## config.mk

```make
export PLATFORM = ihp-sg13g2
export DESIGN_NAME = cl2_pl_exu_wbu
export DESIGN_NICKNAME = d
export VERILOG_FILES = /design/src/rtl/cl2_pl_exu_wbu.sv
export SDC_FILE = /design/constraint.sdc
export NUM_CORES = 1
export LEC_CHECK = 0
export ABC_AREA = 1
export ABC_CLOCK_PERIOD_IN_PS = 1350
export BUFFER_PORTS_ARGS = -buffer_cell sg13g2_buf_2
export CAP_MARGIN = 5
export CORE_AREA = 17 17 132 181
export DETAILED_ROUTE_END_ITERATION = 10
export DIE_AREA = 0 0 149 198
export PLACE_DENSITY = 0.88
export SLEW_MARGIN = 15
export SYNTH_ARGS = -nofsm -noshare
export SYNTH_HDL_FRONTEND = slang
export SYNTH_SLANG_ARGS = --single-unit
```

## constraint.sdc

```tcl
create_clock -name clk_i -period 1.35 [get_ports clk_i]
set_input_delay 0 -clock clk_i [delete_from_list [all_inputs] [get_ports clk_i]]
set_output_delay 0 -clock clk_i [all_outputs]
set_load 0.05 [all_outputs]
```

## src/rtl/cl2_pl_exu_wbu.sv

```systemverilog
// CL2 execute write-back unit: merges ALU results and in-order LSU load responses onto the
// single regfile write port, and tracks outstanding load destinations for hazard checks.
module cl2_pl_exu_wbu #(
  parameter int unsigned XLEN     = 32,
  parameter int unsigned RF_AW    = 5,
  parameter int unsigned RF_NUM   = 32,
  parameter int unsigned LD_DEPTH = 4
) (
  input  logic             clk_i,
  input  logic             rst_n_i,
  input  logic             alu_wb_valid_i,
  input  logic [RF_AW-1:0] alu_wb_idx_i,
  input  logic [XLEN-1:0]  alu_wb_dat_i,
  input  logic             ld_issue_valid_i,
  input  logic [RF_AW-1:0] ld_issue_idx_i,
  output logic             ld_issue_ready_o,
  input  logic             ld_rsp_valid_i,
  input  logic [XLEN-1:0]  ld_rsp_dat_i,
  output logic             ld_rsp_ready_o,
  input  logic [RF_AW-1:0] rs1_idx_i,
  input  logic [RF_AW-1:0] rs2_idx_i,
  output logic             rs1_busy_o,
  output logic             rs2_busy_o,
  output logic             wd_wen_o,
  output logic [RF_AW-1:0] wd_idx_o,
  output logic [XLEN-1:0]  wd_dat_o
);

  localparam int unsigned PtrW = $clog2(LD_DEPTH);
  localparam int unsigned CntW = PtrW + 1;

  logic [RF_NUM-1:0] busy_q, busy_d;
  logic [RF_AW-1:0]  fifo_q [LD_DEPTH];
  logic [PtrW-1:0]   wr_ptr_q, rd_ptr_q;
  logic [CntW-1:0]   cnt_q, cnt_d;
  logic              wd_wen_q, wd_wen_d;
  logic              wd_ld_q, wd_ld_d;
  logic [RF_AW-1:0]  wd_idx_q, wd_idx_d;
  logic [XLEN-1:0]   wd_dat_q, wd_dat_d;

  logic             issue_fire, rsp_fire;
  logic [RF_AW-1:0] head_idx;

  assign head_idx         = fifo_q[rd_ptr_q];
  assign ld_issue_ready_o = (cnt_q != CntW'(LD_DEPTH)) && !busy_q[ld_issue_idx_i];
  // ALU results have no back-pressure, so a load response yields to them.
  assign ld_rsp_ready_o   = (cnt_q != '0) && !alu_wb_valid_i;
  assign issue_fire       = ld_issue_valid_i && ld_issue_ready_o;
  assign rsp_fire         = ld_rsp_valid_i && ld_rsp_ready_o;

  assign rs1_busy_o = busy_q[rs1_idx_i];
  assign rs2_busy_o = busy_q[rs2_idx_i];
  assign wd_wen_o   = wd_wen_q;
  assign wd_idx_o   = wd_idx_q;
  assign wd_dat_o   = wd_dat_q;

  always_comb begin
    busy_d = busy_q;
    // Clear on the edge where the regfile captures the load data; a same-edge set wins.
    if (wd_wen_q && wd_ld_q) begin
      busy_d[wd_idx_q] = 1'b0;
    end
    if (issue_fire && (ld_issue_idx_i != '0)) begin
      busy_d[ld_issue_idx_i] = 1'b1;
    end
    busy_d[0] = 1'b0;
  end

  always_comb begin
    cnt_d = cnt_q;
    case ({issue_fire, rsp_fire})
      2'b10:   cnt_d = cnt_q + 1'b1;
      2'b01:   cnt_d = cnt_q - 1'b1;
      default: cnt_d = cnt_q;
    endcase
  end

  always_comb begin
    wd_wen_d = 1'b0;
    wd_ld_d  = 1'b0;
    wd_idx_d = wd_idx_q;
    wd_dat_d = wd_dat_q;
    if (alu_wb_valid_i) begin
      wd_wen_d = (alu_wb_idx_i != '0);
      wd_idx_d = alu_wb_idx_i;
      wd_dat_d = alu_wb_dat_i;
    end else if (rsp_fire) begin
      // x0 destinations still pop the FIFO but never write.
      wd_wen_d = (head_idx != '0);
      wd_ld_d  = 1'b1;
      wd_idx_d = head_idx;
      wd_dat_d = ld_rsp_dat_i;
    end
  end

  always_ff @(posedge clk_i or negedge rst_n_i) begin
    if (!rst_n_i) begin
      busy_q   <= '0;
      wr_ptr_q <= '0;
      rd_ptr_q <= '0;
      cnt_q    <= '0;
      wd_wen_q <= 1'b0;
      wd_ld_q  <= 1'b0;
      wd_idx_q <= '0;
      wd_dat_q <= '0;
      for (int i = 0; i < int'(LD_DEPTH); i++) begin
        fifo_q[i] <= '0;
      end
    end else begin
      busy_q   <= busy_d;
      cnt_q    <= cnt_d;
      wd_wen_q <= wd_wen_d;
      wd_ld_q  <= wd_ld_d;
      wd_idx_q <= wd_idx_d;
      wd_dat_q <= wd_dat_d;
      if (issue_fire) begin
        fifo_q[wr_ptr_q] <= ld_issue_idx_i;
        wr_ptr_q         <= wr_ptr_q + 1'b1;
      end
      if (rsp_fire) begin
        rd_ptr_q <= rd_ptr_q + 1'b1;
      end
    end
  end

endmodule

```

### Yosys cells after proc, flatten, opt, wreduce, memory -nomap -nowiden

Cells that the tools add are included.

* flip-flop bits (word level): 97
* input port bits: 89
* output and inout bits: 42
* logic and storage cells: 77

* add/subtract/negate cells: 4
* order comparisons: 9
* equal/unequal tests: 3
* multiplexer cells: 27
* bitwise operators: 5
* reductions and logical operators: 17

Operators by type and width (number)
* $mux 32: 4
* $and 32x32->32: 1
* $not 32->32: 1
* $or 32x32->32: 1
* $mux 5: 5
* $lt 5x6->1 const B: 4
* $bwmux 20: 1
* $bmux 1 s5: 3
* $reduce_bool 5->1: 3
* $bmux 5 s2: 1
* $demux 1 s5: 2
* $demux 5 s2: 1
* $ge 5x1->1 const B: 2
* $logic_and 1x1->1: 9
* $mux 1: 9
* $ge 3x3->1 const B: 2
* $not 2->3: 2
* $pmux 3 s2: 1
* $add 2x1->2 const B: 2
* $reduce_bool 2->1: 2
* $add 3x1->3 const B: 1
* $lt 3x1->1 const B: 1
* $ne 3x3->1 const B: 1
* $reduce_bool 3->1: 1
* 4 further kinds: 5

### Longest topological paths before layout

Gate-level depths: netlist of run 1.

* word-level depth: 9
* gate-level depth with buffers: 15
* mapped depth without buffers: 13

### Least setup slack after synthesis of run 1

OpenSTA, ideal clock, no wires.

* path type: flip-flop to flip-flop
* from: reg busy_q[7]
* to: reg busy_q[16]
* library setup time: 118 ps
* data arrival time: 1312 ps
* path slack: -79 ps
* stages on the path, launching flop included: 12
* buffers on the path: 0
* clock period less this slack: 1429 ps
* cell sequence: dfrbpq_1 nand3_1 nand2_1 nor2_1 nor2b_1 nor2_1 nand3_1 nor2_1 nand2_2 a21oi_2 nand3_1 nand2_1

* longest elaborated chain between the ends: 7

RTL lines
* start: declaration: line 32 `logic [RF_NUM-1:0] busy_q, busy_d;`
* start signal: assignment: line 110 `busy_q <= busy_d;`
* $bmux 1 s5: line 45 `assign ld_issue_ready_o = (cnt_q != CntW'(LD_DEPTH)) && !busy_q[ld_issue_idx_i];`
* $mux 1 (not written as such): line 45
* $logic_not 1->1: line 45
* $logic_and 1x1->1: line 45
* net ld_issue_ready_o: line 16 `output logic ld_issue_ready_o,`
* $logic_and 1x1->1: line 48 `assign issue_fire = ld_issue_valid_i && ld_issue_ready_o;`
* $logic_and 1x1->1: line 63 `if (issue_fire && (ld_issue_idx_i != '0)) begin`
* $mux 32: line 63
* net busy_d[16]: line 32

The timed path passes the listed nets, and every way through them passes these cells. The select of a mux whose other input is x is not followed.
A chain may end at the register's enable or synchronous reset.

### Final worst setup path of run 1

* from: reg cnt_q[0]
* to: reg fifo_q[19] in the netlist's numbering

* longest elaborated chain between the ends: 3

RTL lines
* start: declaration: line 35 `logic [CntW-1:0] cnt_q, cnt_d;`
* start signal: assignment: line 111 `cnt_q <= cnt_d;`
* $ne 3x3->1: line 45
* $logic_and 1x1->1: line 45
* $logic_and 1x1->1: line 48
* end signal: indexed assignment: line 117 `fifo_q[wr_ptr_q] <= ld_issue_idx_i;`
* end: declaration: line 33 `logic [RF_AW-1:0] fifo_q [LD_DEPTH];`

Every way passes these cells.

==> results of run 1 <==
cell usage in the layout (no fill, tap or decap), types with 12 or more instances in the layout:
master         synthesis  layout
buf_16                 1      16
nand3_1               37      37
a22oi_1               13      13
nand2_1              101      95
a21oi_1               47      44
nand2b_1              34      33
buf_8                  8      19
o21ai_1              178     178
dfrbpq_1              97      85
inv_1                 58      68
buf_1                 24     101
a21oi_2               12      15
nor2_2                19      26
dlygate4sd3_1          0      74
buf_2                  4     145
dfrbpq_2               0      12
nand2_2               16      22
tightest hold or removal path, cell delays in order:
cell and delay, ps:
buf_2 120, inv_4 50, buf_1 70, a21oi_2 50
repair_timing:
| item | in CTS | in global routing |
|---|---|---|
| pin swaps | 4 | 24 |
| hold buffers | 76 | 0 |
| hold endpoints to repair | 45 | 0 |
| setup buffers | 5 | 12 |
| setup endpoints to repair | 27 | 90 |
| resized for setup | 11 | 72 |
how the worst max path moves through the flow:
stage                      startpoint    endpoint  slack (ps)
finish                       cnt_q[0]  fifo_q[19]        -170
global route               busy_q[14]  busy_q[16]        -230
CTS                         busy_q[5]    cnt_q[0]         -20
detailed placement  ld_issue_idx_i[1]  busy_q[15]         -80
global placement    ld_issue_idx_i[1]   busy_q[6]         -20
floorplan                   busy_q[7]  busy_q[16]         100
final cells by class:
type / instances / area [um^2]
multi-input combinational: 501 / 4620
clock buffer: 17 / 749
timing repair buffer: 344 / 3770
clock inverter: 15 / 81.6
fill: 633 / 3830
inverter: 65 / 386
sequential: 97 / 4770
registers in the layout, summed over array words and instances (netlist names):
signal    flops
wr_ptr_q      2
wd_idx_o      5
busy_q       31
cnt_q         3
fifo_q       20
rd_ptr_q      2
wd_ld_q       1
wd_dat_o     32
wd_wen_o      1
routing by layer:
metal	wire (um)	GRT usage, %
Metal2	16000	39.1
Metal4	5780	3.54
Metal5	75	0
Metal3	12200	18.8
where the power goes:
| group | switching, mW | internal [mW] |
|---|---|---|
| sequential | 0.503 | 5.14 |
| clock | 0.943 | 1.81 |
| combinational | 2.25 | 1.41 |
| total | 3.70 | 8.35 |
cells by family (layout without fill, tap and decap cells):
| logic type | count (synthesis) | count (layout) | synth area share, % |
|---|---|---|---|
| xor+xnor | 5 | 5 | 0.714 |
| simple gates | 245 | 245 | 20.7 |
| buf+inv | 105 | 441 | 8.51 |
| flops | 97 | 97 | 46.7 |
| compound gates | 251 | 251 | 23.3 |
==> metrics.csv, run 1 <==
stage,metric,value,unit
status,status,"complete, but fails checks",
status,violations,"max-fanout violations, negative setup slack",
timing,min_period,1520,ps
clock_network,clock-root-buffer,buf_8,
power,p_leak,397,nW
synthesis,synthTopCellsByCount,"178 x o21ai_1, 101 x nand2_1, 97 x dfrbpq_1, 58 x inv_1, 47 x a21oi_1",
critical_path,endpoint_kind,register,
final_layout,drive_gt1_share,26.9,%
synthesis,synth.avg_cell_area,14.5,um^2
route,drt-vias-per-instance,6.94,
clock_network,path_clk_slew,30,ps
die,taps,0,
critical_path,r2r_cells,12,
synthesis,synth.top_cell.area_share,46.7,%
timing,tightest_slew,292,ps
synthesis,yosysMostFrequentCell,o21ai_1,
critical_path,reg2reg_slack,-170,ps
place,io_buffers,130,
die,initial_utilization,55.8,%
final_layout,diodes,0,
critical_path,start_kind,register,
critical_path,arrival,1680,ps
route,detail-route-antenna-nets,0,
clock_network,clock_latency,300,ps
die,core-area,18200,um^2
global_routing,grt_pass1_vias,6330,
critical_path,cp.required,1510,ps
min_path,hold_end,fifo_q[0],
critical_path,cp_max_fo,3,
final_layout,instances_no_fill,1039,
critical_path,cp_top_family,simple AND/OR/NAND/NOR gates,
route,drt_iter0_markers,768,
timing,rsz0062_at_grt,yes,
final_layout,utilization,79.0,%
global_routing,antenna_found_initial,0,
synthesis,netlist_top_cells_area,"dfrbpq_1 47%, o21ai_1 16%, nand2_1 7.2%",
critical_path,worst-path-stages,12,
timing,setup_viol,61,
clock_network,clk_path_buf_depth,2,
die,die_y,198,um
die,fp.dieW,149,um
route,drtPass1Iterations,5,
die,row_count,42,
route,vias,7207,
timing,drv_slew,0,
min_path,worstHoldPathCells,4,
critical_path,rr_startpoint,cnt_q[0],
die,ios,131,
place,dpl_cell_area,11800,um^2
timing,finalHoldViolCount,0,
synthesis,ys_types,29,
global_routing,grt_max_degree,17,
synthesis,synthesis.area,10200,um^2
final_layout,finalInstanceArea,14400,um^2
route,drt-wirelength-per-cell,32.7,um
power,p_total,12.0,mW
power,peakVddDrop,24.8,mV
critical_path,max_stage_delay,240,ps
timing,clock_skew,7.95,ps
final_layout,syn_to_final_growth,41.5,%
clock_network,cts-htree-levels,4,
critical_path,cp_common_cell,nor2_2,
timing,fin_hold_ws,18.4,ps
synthesis,synth_flop_cell,dfrbpq_1,
route,drt-total-wl,34000,um
timing,max_slew_margin,88.4,%
critical_path,r2r-end,fifo_q[19],
synthesis,ys_seq_elements,97,
timing,fmax,0.659,GHz
clock_network,cts_tree,built,
critical_path,cp_slowest_cell,dfrbpq_1,
timing,worst_slack,-167,ps
critical_path,critical_path_buf_inv_count,2,
timing,setup_tns,-4570,ps
clock_network,cts_made_buffers,17,
global_routing,grt_overflow_total,0,
final_layout,nets,1115,
global_routing,grt_pass1_wl,47900,um
min_path,holdCritStartpoint,ld_issue_idx_i[0],
critical_path,path_cells,nor2_2 > nand2_1 > nand2_1 > nor2_2 > nand3_1 > nor3_2 > buf_2 > nand2b_2 > nor2_2 > buf_1 > nand2_2 > o21ai_1,
timing,post-route-period-util,112,%
place,preCtsSetupSlack,-79.8,ps
synthesis,synth_top_area_cell,dfrbpq_1,
global_routing,grt_usage,14.7,%
clock_network,clock_sinks,97,
critical_path,path_class,reg -> reg,
place,place.detailed.hpwl,18900,um
die,dieArea,29500,um^2
synthesis,syn-instance-count,703,
timing,fanout_violations,1,
min_path,hold_path_class,in -> reg,
synthesis,synth_seq_area_share,46.7,%
synthesis,yosys_warnings,1,
power,powerDensity,838,nW/um^2
flow_run,cap_violations,0,
place,dp.cells,918,
place,gp_congestion,0.619,
route,drcViolationCount,0,
synthesis,syn_nets,792,
(Power assumes the default switching activity.)
==> inputs of run 2 (changes only) <==
--- a/config.mk
+++ b/config.mk
@@ -9,9 +9,9 @@
 export ABC_CLOCK_PERIOD_IN_PS = 1350
 export BUFFER_PORTS_ARGS = -buffer_cell sg13g2_buf_2
 export CAP_MARGIN = 5
-export CORE_AREA = 17 17 132 181
+export CORE_AREA = 17 17 153 156
 export DETAILED_ROUTE_END_ITERATION = 10
-export DIE_AREA = 0 0 149 198
+export DIE_AREA = 0 0 170 173
 export PLACE_DENSITY = 0.88
 export SLEW_MARGIN = 15
 export SYNTH_ARGS = -nofsm -noshare
==> run 2 against run 1 <==
- the flow still finishes with violations (max-fanout violations, negative setup slack)
- maximum frequency rose by 3.1%
- first-iteration DRC count decreased by 9.8%
- routed wire length is 11% lower
- global-route usage decreased by 0.84 points
- clock power fell by 38%
- worst setup slack better by 45 ps
- non-clock buffer count is 3 lower
- register-to-register slack better by 50 ps
- utilization decreased by 3.7 points
- via count down 5.9%
- count of clock-buffer cells in the layout is the same
==> metrics.csv, run 2 (same netlist as run 1, synthesis figures left out) <==
stage,metric,value,unit,change
final_layout,drive_gt1_share,24.6,%,was 26.9%
final_layout,final_cell_mix,"178 x o21ai_1, 148 x buf_2, 100 x buf_1, 99 x nand2_1, 91 x dfrbpq_1",,"was 178 x o21ai_1, 145 x buf_2, 101 x buf_1, 95 x nand2_1, 85 x dfrbpq_1"
place,dpl_cell_area,11800,um^2,about the same
timing,drv_slew,0,,unchanged
clock_network,clock_sinks,97,,unchanged
critical_path,cp_max_fo,4,,was 3
die,initial_utilization,55.2,%,was 55.8%
place,place.detailed.hpwl,19200,um,was 18900 um
critical_path,path_class,reg -> reg,,unchanged
timing,setup_viol,50,,was 61
critical_path,reg2reg_slack,-120,ps,was -170 ps
final_layout,final_common_cell,o21ai_1,,unchanged
die,core-area,18400,um^2,was 18200 um^2
die,dieArea,29400,um^2,was 29500 um^2
timing,rsz0062_at_grt,yes,,unchanged
die,row_count,36,,was 42
route,drtPass1Iterations,5,,unchanged
die,ios,131,,unchanged
route,drt_iter0_markers,693,,was 768
timing,max_slew_margin,87.2,%,was 88.4%
flow_run,cap_violations,0,,unchanged
global_routing,grt_overflow_total,0,,unchanged
route,wl_metal2,14700,um,was 16000 um
route,drcViolationCount,0,,unchanged
critical_path,crit_start,busy_q[23],,was cnt_q[0]
final_layout,diodes,0,,unchanged
min_path,worstHoldPathCells,4,,unchanged
critical_path,endpoint,fifo_q[15],,was fifo_q[19]
clock_network,cts_made_buffers,17,,unchanged
clock_network,clock_latency,340,ps,was 300 ps
power,p_leak,418,nW,was 397 nW
timing,worst_slack,-122,ps,was -167 ps
route,dr_wl_metal4,3950,um,was 5780 um
clock_network,cts-htree-levels,4,,unchanged
global_routing,grt_pass1_vias,6379,,was 6330
clock_network,cts_tree,built,,unchanged
critical_path,r2r-end,fifo_q[15],,was fifo_q[19]
timing,tightest_slew,321,ps,was 292 ps
place,io_buffers,130,,unchanged
place,gp_congestion,0.612,,was 0.619
final_layout,multiInputGateArea,4590,um^2,was 4620 um^2
global_routing,grt_pass1_wl,45900,um,was 47900 um
place,dp.cells,910,,was 918
clock_network,clk_path_buf_depth,2,,unchanged
final_layout,syn_to_final_growth,36.4,%,was 41.5%
critical_path,endpoint_kind,register,,unchanged
route,detail-route-antenna-nets,0,,unchanged
timing,fanout_violations,1,,unchanged
final_layout,nets,1112,,was 1115
status,violations,"max-fanout violations, negative setup slack",,unchanged
route,drt-total-wl,30400,um,was 34000 um
route,wl_metal3,11600,um,was 12200 um
place,preCtsSetupSlack,-146,ps,was -79.8 ps
min_path,hold_path_class,in -> reg,,unchanged
timing,post-route-period-util,109,%,was 112%
critical_path,r2r_cells,11,,was 12
die,taps,0,,unchanged
route,drt-wirelength-per-cell,29.3,um,was 32.7 um
final_layout,utilization,75.3,%,was 79.0%
timing,clock_skew,15.9,ps,was 7.95 ps
global_routing,grt_usage,13.9,%,was 14.7%
final_layout,largest_reg_flops,32,,unchanged
power,peakVddDrop,9.43,mV,was 24.8 mV
global_routing,grt_max_degree,17,,unchanged
final_layout,finalInstanceArea,13900,um^2,was 14400 um^2
clock_network,clock-root-buffer,buf_4,,was buf_8
clock_network,path_clk_slew,40,ps,was 30 ps
timing,finalHoldViolCount,0,,unchanged
timing,min_period,1470,ps,was 1520 ps
route,vias,6784,,was 7207
die,die_y,173,um,was 198 um
die,fp.dieW,170,um,was 149 um
critical_path,start_kind,register,,unchanged
critical_path,rr_startpoint,busy_q[23],,was cnt_q[0]
global_routing,antenna_found_initial,0,,unchanged
power,powerDensity,767,nW/um^2,was 838 nW/um^2
timing,fmax,0.679,GHz,was 0.659 GHz
final_layout,regArea,4760,um^2,was 4770 um^2
final_layout,fillers,725,,was 633
route,drt-vias-per-instance,6.55,,was 6.94
status,status,"complete, but fails checks",,unchanged
timing,setup_tns,-2900,ps,was -4570 ps
final_layout,instances_no_fill,1036,,was 1039
critical_path,arrival,1670,ps,was 1680 ps
critical_path,cp.required,1550,ps,was 1510 ps
[run 2: cell types whose count changed in the layout (fill, tap and decap cells not counted), sizes merged]
cell / delta
buf: -10
dlygate4sd3: +7
[run 2: worst min path at each step]
stage | start | to
floorplan | rst_n_i | busy_q[10]
global placement | alu_wb_dat_i[3] | wd_dat_o[3]
detailed placement | alu_wb_dat_i[14] | wd_dat_o[14]
CTS | ld_issue_idx_i[1] | busy_q[6]
global route | ld_issue_idx_i[1] | busy_q[2]
finish | ld_issue_idx_i[0] | fifo_q[5]
[run 2: layout make-up]
type                       instances  area share [%]
multi-input combinational        501            33.1
clock inverter                    15           0.589
timing repair buffer             341            26.4
clock buffer                      17            2.83
inverter                          65            2.79
sequential                        97            34.3
[run 2: per-layer routing]
metal | GRT usage, % | part of all wire [%] | up-vias
Metal2 | 36.4 | 48 | 3108
Metal3 | 18.8 | 38 | 555
Metal5 | 0 | 0.31 | -
Metal4 | 2.50 | 13 | 21
Metal1 | - | - | 3100
[run 2: per-stage QoR]
step | total power [mW] | hold slack (ps)
2_1_floorplan | 7.39 | 97.0
6_report | 10.6 | 54.7
5_1_grt | 11.1 | 35.0
4_1_cts | 10.3 | 40.0
3_3_place_gp | 8.34 | 225
3_5_place_dp | 8.44 | 223
[run 2: critical path: stages, from the launching register on]
cell and delay, ps:
dfrbpq_1 190, nor2b_1 80, a21oi_1 90, nand2_1 80, nand2_1 50, nand3_1 170, nor3_2 230, nand2b_2 130
nor2_2 130, buf_8 110, nand2_2 40, o21ai_1 60
[run 2: where the power goes]
part / switching, mW / total (mW) / internal (mW)
sequential: 0.456 / 5.57 / 5.12
clock: 0.783 / 1.71 / 0.929
combinational: 2.05 / 3.35 / 1.30
[run 2: timing repair]
item,CTS,global route
cloned,0,0
gates resized for setup,4,46
pin swaps,2,26
hold buffers,81,0
endpoints found under the setup margin,32,89
hold endpoints to repair,58,0
setup buffers,2,11
